[src/rtl/register_file.sv]
// 32-entry RV32 integer register file: two combinational read ports, one
// synchronous write port, x0 reads as zero. Define REGFILE_BYPASS_EN for write-first reads.
module register_file #(
  parameter int XLEN  = 32,
  parameter int NREGS = 32,
  localparam int AW   = $clog2(NREGS)
) (
  input  logic            clk,
  input  logic            reset,
  input  logic [AW-1:0]   A1,
  input  logic [AW-1:0]   A2,
  input  logic [AW-1:0]   A3,
  input  logic            WE3,
  input  logic [XLEN-1:0] WD3,
  output logic [XLEN-1:0] RD1,
  output logic [XLEN-1:0] RD2
);

  logic [XLEN-1:0] regs [NREGS];
  logic            wr_en;

  assign wr_en = WE3 && (A3 != '0);

  // Reset wins over a concurrent write; regs[0] is only ever cleared.
  always_ff @(posedge clk) begin
    if (reset) begin
      for (int i = 0; i < NREGS; i++) begin
        regs[i] <= '0;
      end
    end else if (wr_en) begin
      regs[A3] <= WD3;
    end
  end

`ifdef REGFILE_BYPASS_EN
  // Write-first forwarding; suppressed during reset so reads show stored values.
  always_comb begin
    RD1 = regs[A1];
    RD2 = regs[A2];
    if (!reset && wr_en && (A1 == A3)) RD1 = WD3;
    if (!reset && wr_en && (A2 == A3)) RD2 = WD3;
    if (A1 == '0) RD1 = '0;
    if (A2 == '0) RD2 = '0;
  end
`else
  always_comb begin
    RD1 = (A1 == '0) ? '0 : regs[A1];
    RD2 = (A2 == '0) ? '0 : regs[A2];
  end
`endif

endmodule

[config.mk]
export PLATFORM = ihp-sg13g2
export DESIGN_NAME = register_file
export DESIGN_NICKNAME = d
export VERILOG_FILES = /design/src/rtl/register_file.sv
export SDC_FILE = /design/constraint.sdc
export NUM_CORES = 2
export LEC_CHECK = 0
export ABC_AREA = 0
export BUFFER_PORTS_ARGS = -buffer_cell sg13g2_buf_2
export CAP_MARGIN = 20
export CORE_ASPECT_RATIO = 1.2
export CORE_UTILIZATION = 25
export DETAILED_ROUTE_END_ITERATION = 7
export GPL_TIMING_DRIVEN = 0
export SYNTH_ARGS = -nofsm -noshare
export SYNTH_HDL_FRONTEND = slang
export SYNTH_SLANG_ARGS = --single-unit
export TNS_END_PERCENT = 50
[constraint.sdc]
create_clock -name clk -period 1.3 [get_ports clk]
set_clock_uncertainty 0.05 [all_clocks]
set_input_delay 0.195 -clock clk [delete_from_list [all_inputs] [get_ports clk]]
set_output_delay 0.195 -clock clk [all_outputs]
set_load 0.005 [all_outputs]
Word-level counts from Yosys, hierarchy flattened
Memories as Yosys holds them, arrays and structs flattened.
Index checks and enable logic that the tools add are counted.
- RAM bits: 1024
- memories: 1
- register bits after elaboration: 0
- logic and storage cells: 16
- memory list (name ; depth ; width ; read ports ; clocked after memory_dff ; write ports ; line ; source):
    regs ; 32 ; 32 ; 2 ; 0 ; 32 ; 19 ; logic [XLEN-1:0] regs [NREGS];
- muxes and demuxes: 10
- reductions and logical operators: 5
- operator list (kind ; number):
    two-way mux 32 bit ; 3
    OR reduction 32 bit ; 1
    logical NOT 5 bit ; 2
    two-way mux 1 bit ; 6
    two-way mux 5 bit ; 1
    nonzero test 5 bit ; 1
    logical AND 1 bit ; 1

Depth between registers and ports, before layout
- depth in word-level cells: 7
- gate-level depth with buffers: 10
- depth with buffers taken out: 5

Worst setup path after synthesis
No wires, ideal clock.
- path kind: in2out
- from: input port A2[0]
- to: output port RD2[10]
- cell stages on the path: 7
- slack: 39 ps
- arrival time: 1016 ps
- data required time: 1055 ps
- path through: buf_8 -> buf_8 -> buf_4 -> mux4_1 -> mux2_1 -> a22oi_1 -> nand2_1
- longest elaborated chain between the ends: 2
- elaborated cells between the ends (all ways): 3
- classes of those cells: mux (1); reduce/logical (1); memory (1)
- RTL lines (element ; line ; source):
    from (decl) ; 11 ; input logic [AW-1:0] A2,
    memory (32 x 32 bit) or logical NOT 5 bit (tied branches) ; -- ;
    two-way mux 32 bit * ; 48 ; RD2 = (A2 == '0) ? '0 : regs[A2];
    to (decl) ; 16 ; output logic [XLEN-1:0] RD2
Mark *: on every way between the ends. The rest lies on a longest branch, timed or not.

Worst setup path after layout
- from: input port A2[3]
- to: output port RD2[14]
Same word-level chain as after synthesis.

==> results.yml <==
finish:
  top_regs: "regs (992)"
  largest_reg_flops: 992
  final_nets: 8064
  diodes: 0
  area_growth_pct: 27.04
  top_register: "regs"
  drive_gt1_frac: 0.2174
  finalNonFillerCells: 8016
worst_setup_path:
  critical_path_class: "in2out"
  crit_arrival_ps: 1900
  end_kind: "output port"
  cp_max_fo: 8
  rrSetupSlack_ps: 560
  cp-start-kind: "input port"
  required_ps: 1050
route:
  wl_metal3_um: 161600
  drt-initial-drc-count: 8160
  drt_pass1_iterations: 5
  drcViolationCount: 0
  num_vias: 59521
  postRouteAntennaNets: 0
  wire_per_inst_um: 55.51
  vias_per_cell: 7.425
  wirelength_um: 445000
  wl_metal2_um: 193200
  wl_metal4_um: 88420
logic_synthesis:
  yosysSeqAreaShare: 0.4263
  yosys_warnings: 1
  ys.flop_type: "dfrbpq_1"
  ys_types: 36
  syn_inst: 5927
  synthesis.area_mm2: 0.1140
  ys_seq_elements: 992
  syn_area_per_cell_um2: 19.24
power:
  finalPower_mw: 80.76
  power-per-cell-area_mw_per_mm2: 557.6
  ir_drop_mv: 23.90
  leakage_nw: 20530
clocking:
  clock_sinks: 992
  cts_made_buffers: 173
  path_clk_slew_ps: 20
  cts_tree: "built"
  clock_latency_ps: 430
  root_buffer: "buf_16"
  clockBufferDepth: 4
  cts_max_level: 5
global_routing:
  antenna_found_initial: 13
  grt_pass1_vias: 53649
  grt_util_all_layers: 0.1091
  grt_overflow: 0
  grt_max_degree: 17
  grt_first_pass_wirelength_um: 573400
sta:
  maxSlewHeadroom: 0.7638
  rsz0062_at_grt: "true"
  fin_crit_ps: 2148
  drv_fanout: 1
  slew_violations: 0
  worst_slack_ps: -847.6
  max_freq_mhz: 465.6
  tightest_slew_ps: 592.1
  finalSetupViolCount: 605
  period_share: 1.652
  hold_violations: 0
place:
  io_buffers: 70
  dpl.cell_count: 7579
  dp_hpwl_um: 368100
  gp_congestion: 0.5663
floorplan:
  die-width_um: 651.5
  die-area_mm2: 0.5047
  core_area_mm2: 0.4539
  num_tap_cells: 0
  rows: 195
  ios: 114
  dieHeight_um: 774.8
  initial_core_util: 0.2512
flow_run:
  maxCapViolCount: 0
status:
  violations: "fanout limit, setup timing"
  status: "finished, violations left"
worst_hold_path:
  holdCritPathClass: "in2reg"
## cells by family (layout without fill, tap and decap cells)
| kind of cell | after synthesis | count (layout) | share of synthesized area |
|---|---|---|---|
| AOI/OAI and AO/OA | 1154 | 1154 | 0.09632 |
| buffers and inverters | 689 | 1787 | 0.1077 |
| and+or+nand+nor | 2361 | 2361 | 0.1810 |
| DFF | 992 | 992 | 0.4263 |
| muxes | 730 | 730 | 0.1887 |
| other | 1 | 992 | 0.00006366 |
## final cells by class
| type | instances | area, um^2 |
|---|---|---|
| fillers | 28703 | 309100 |
| repair buffers | 923 | 13390 |
| flip-flops and latches | 992 | 48920 |
| multi-input cells | 4245 | 53340 |
| tie cells | 992 | 7200 |
| plain buffers | 677 | 13900 |
| clock buffers | 177 | 8029 |
| inverters | 10 | 61.69 |
## cells in the mapped netlist, types with 8 or more instances
cell type | n | share of area
buf_1 | 154 | 0.0098
buf_4 | 91 | 0.012
dfrbpq_1 | 992 | 0.43
buf_2 | 120 | 0.0095
buf_8 | 255 | 0.053
o21ai_1 | 972 | 0.077
nand2_1 | 766 | 0.049
a22oi_1 | 84 | 0.0080
a21oi_1 | 27 | 0.0021
nor2_2 | 24 | 0.0023
mux4_1 | 414 | 0.14
nand4_1 | 48 | 0.0046
nand2_2 | 243 | 0.023
inv_1 | 8 | 0.00038
nand3_1 | 91 | 0.0072
nor2b_1 | 102 | 0.0081
nor2_1 | 75 | 0.0048
a21o_1 | 13 | 0.0014
buf_16 | 59 | 0.023
and2_1 | 36 | 0.0029
mux2_1 | 316 | 0.050
nand2b_1 | 938 | 0.075
a221oi_1 | 58 | 0.0074
## power by group
group | internal [mW] | switching (mW) | total (mW)
Clock | 19.8 | 10.6 | 30.5
Sequential | 41.7 | 0.119 | 41.8
Combinational | 4.14 | 4.36 | 8.50
## worst max-delay path: stages
cell and delay, ps:
buf_2 100, buf_2 100, buf_1 240, buf_2 170, buf_2 190, nor2_2 160
a221oi_1 530, buf_2 210
## routing by layer
metal | track usage | vias up | part of all wire
Metal1 | - | 25143 | -
Metal2 | 0.2580 | 28792 | 0.43
Metal3 | 0.1422 | 5334 | 0.36
Metal4 | 0.05101 | 252 | 0.20
Metal5 | 0.0001934 | - | 0.0039
## metrics by stage
step / hold WS [ps] / TNS [ps] / util / area, um^2 / worst slack (ps)
after global routing: 26.60 / -50650 / 0.3191 / 144800 / -1066
after floorplan: 236.1 / 0 / - / 121200 / 39.25
final: 96.90 / -60020 / 0.3191 / 144800 / -847.6
after CTS: 39.92 / -51230 / 0.3161 / 143500 / -914.8
after detailed placement: 252.6 / -933380 / 0.2779 / 126100 / -2793
after global placement: 248.1 / -198550 / 0.2684 / 121800 / -1027
## final timing paths
kind,start,endpoint,depth (start not counted)
worst max-delay path,A2[3],RD2[14],8
worst min-delay path,A3[3],regs[5][18],6
worst max register to register,regs[2][3],regs[2][3],2
worst min register to register,regs[22][6],regs[22][6],2
## placed cells by master, fill, tap and decap left out, types with 2 or more instances in the layout
cell type      netlist  final
tiehi                1    992
o21ai_1            972    972
nand2b_1           938    938
dfrbpq_1           992    813
nand2_1            766    727
buf_1              154    531
mux4_1             414    414
buf_16              59    396
buf_2              120    323
buf_8              255    316
mux2_1             316    303
nand2_2            243    282
dfrbpq_2             0    179
buf_4               91    178
nor2b_1            102    100
nand3_1             91     91
a22oi_1             84     84
nor2_1              75     72
a221oi_1            58     58
nand4_1             48     48
and2_1              36     36
dlygate4sd3_1        0     33
nor2_2              24     27
a21oi_1             27     26
a21o_1              13     13
mux2_2               0     13
nor2b_2              4      6
inv_1                8      6
nor4_2               5      5
inv_2                2      4
or3_1                6      4
nor3_2               2      4
and3_2               0      4
or4_1                3      3
or2_1                3      3
nor3_1               5      3
nand2b_2             3      3
or3_2                0      2
nand3b_1             2      2
## what timing repair did
action | in CTS | in global routing
pin swaps | 157 | 105
resized for setup | 1036 | 227
hold endpoints to repair | 169 | 0
setup buffers | 174 | 64
hold buffers | 33 | 0
setup endpoints to repair | 915 | 506
Note: power is estimated with default switching activity, not from simulation.
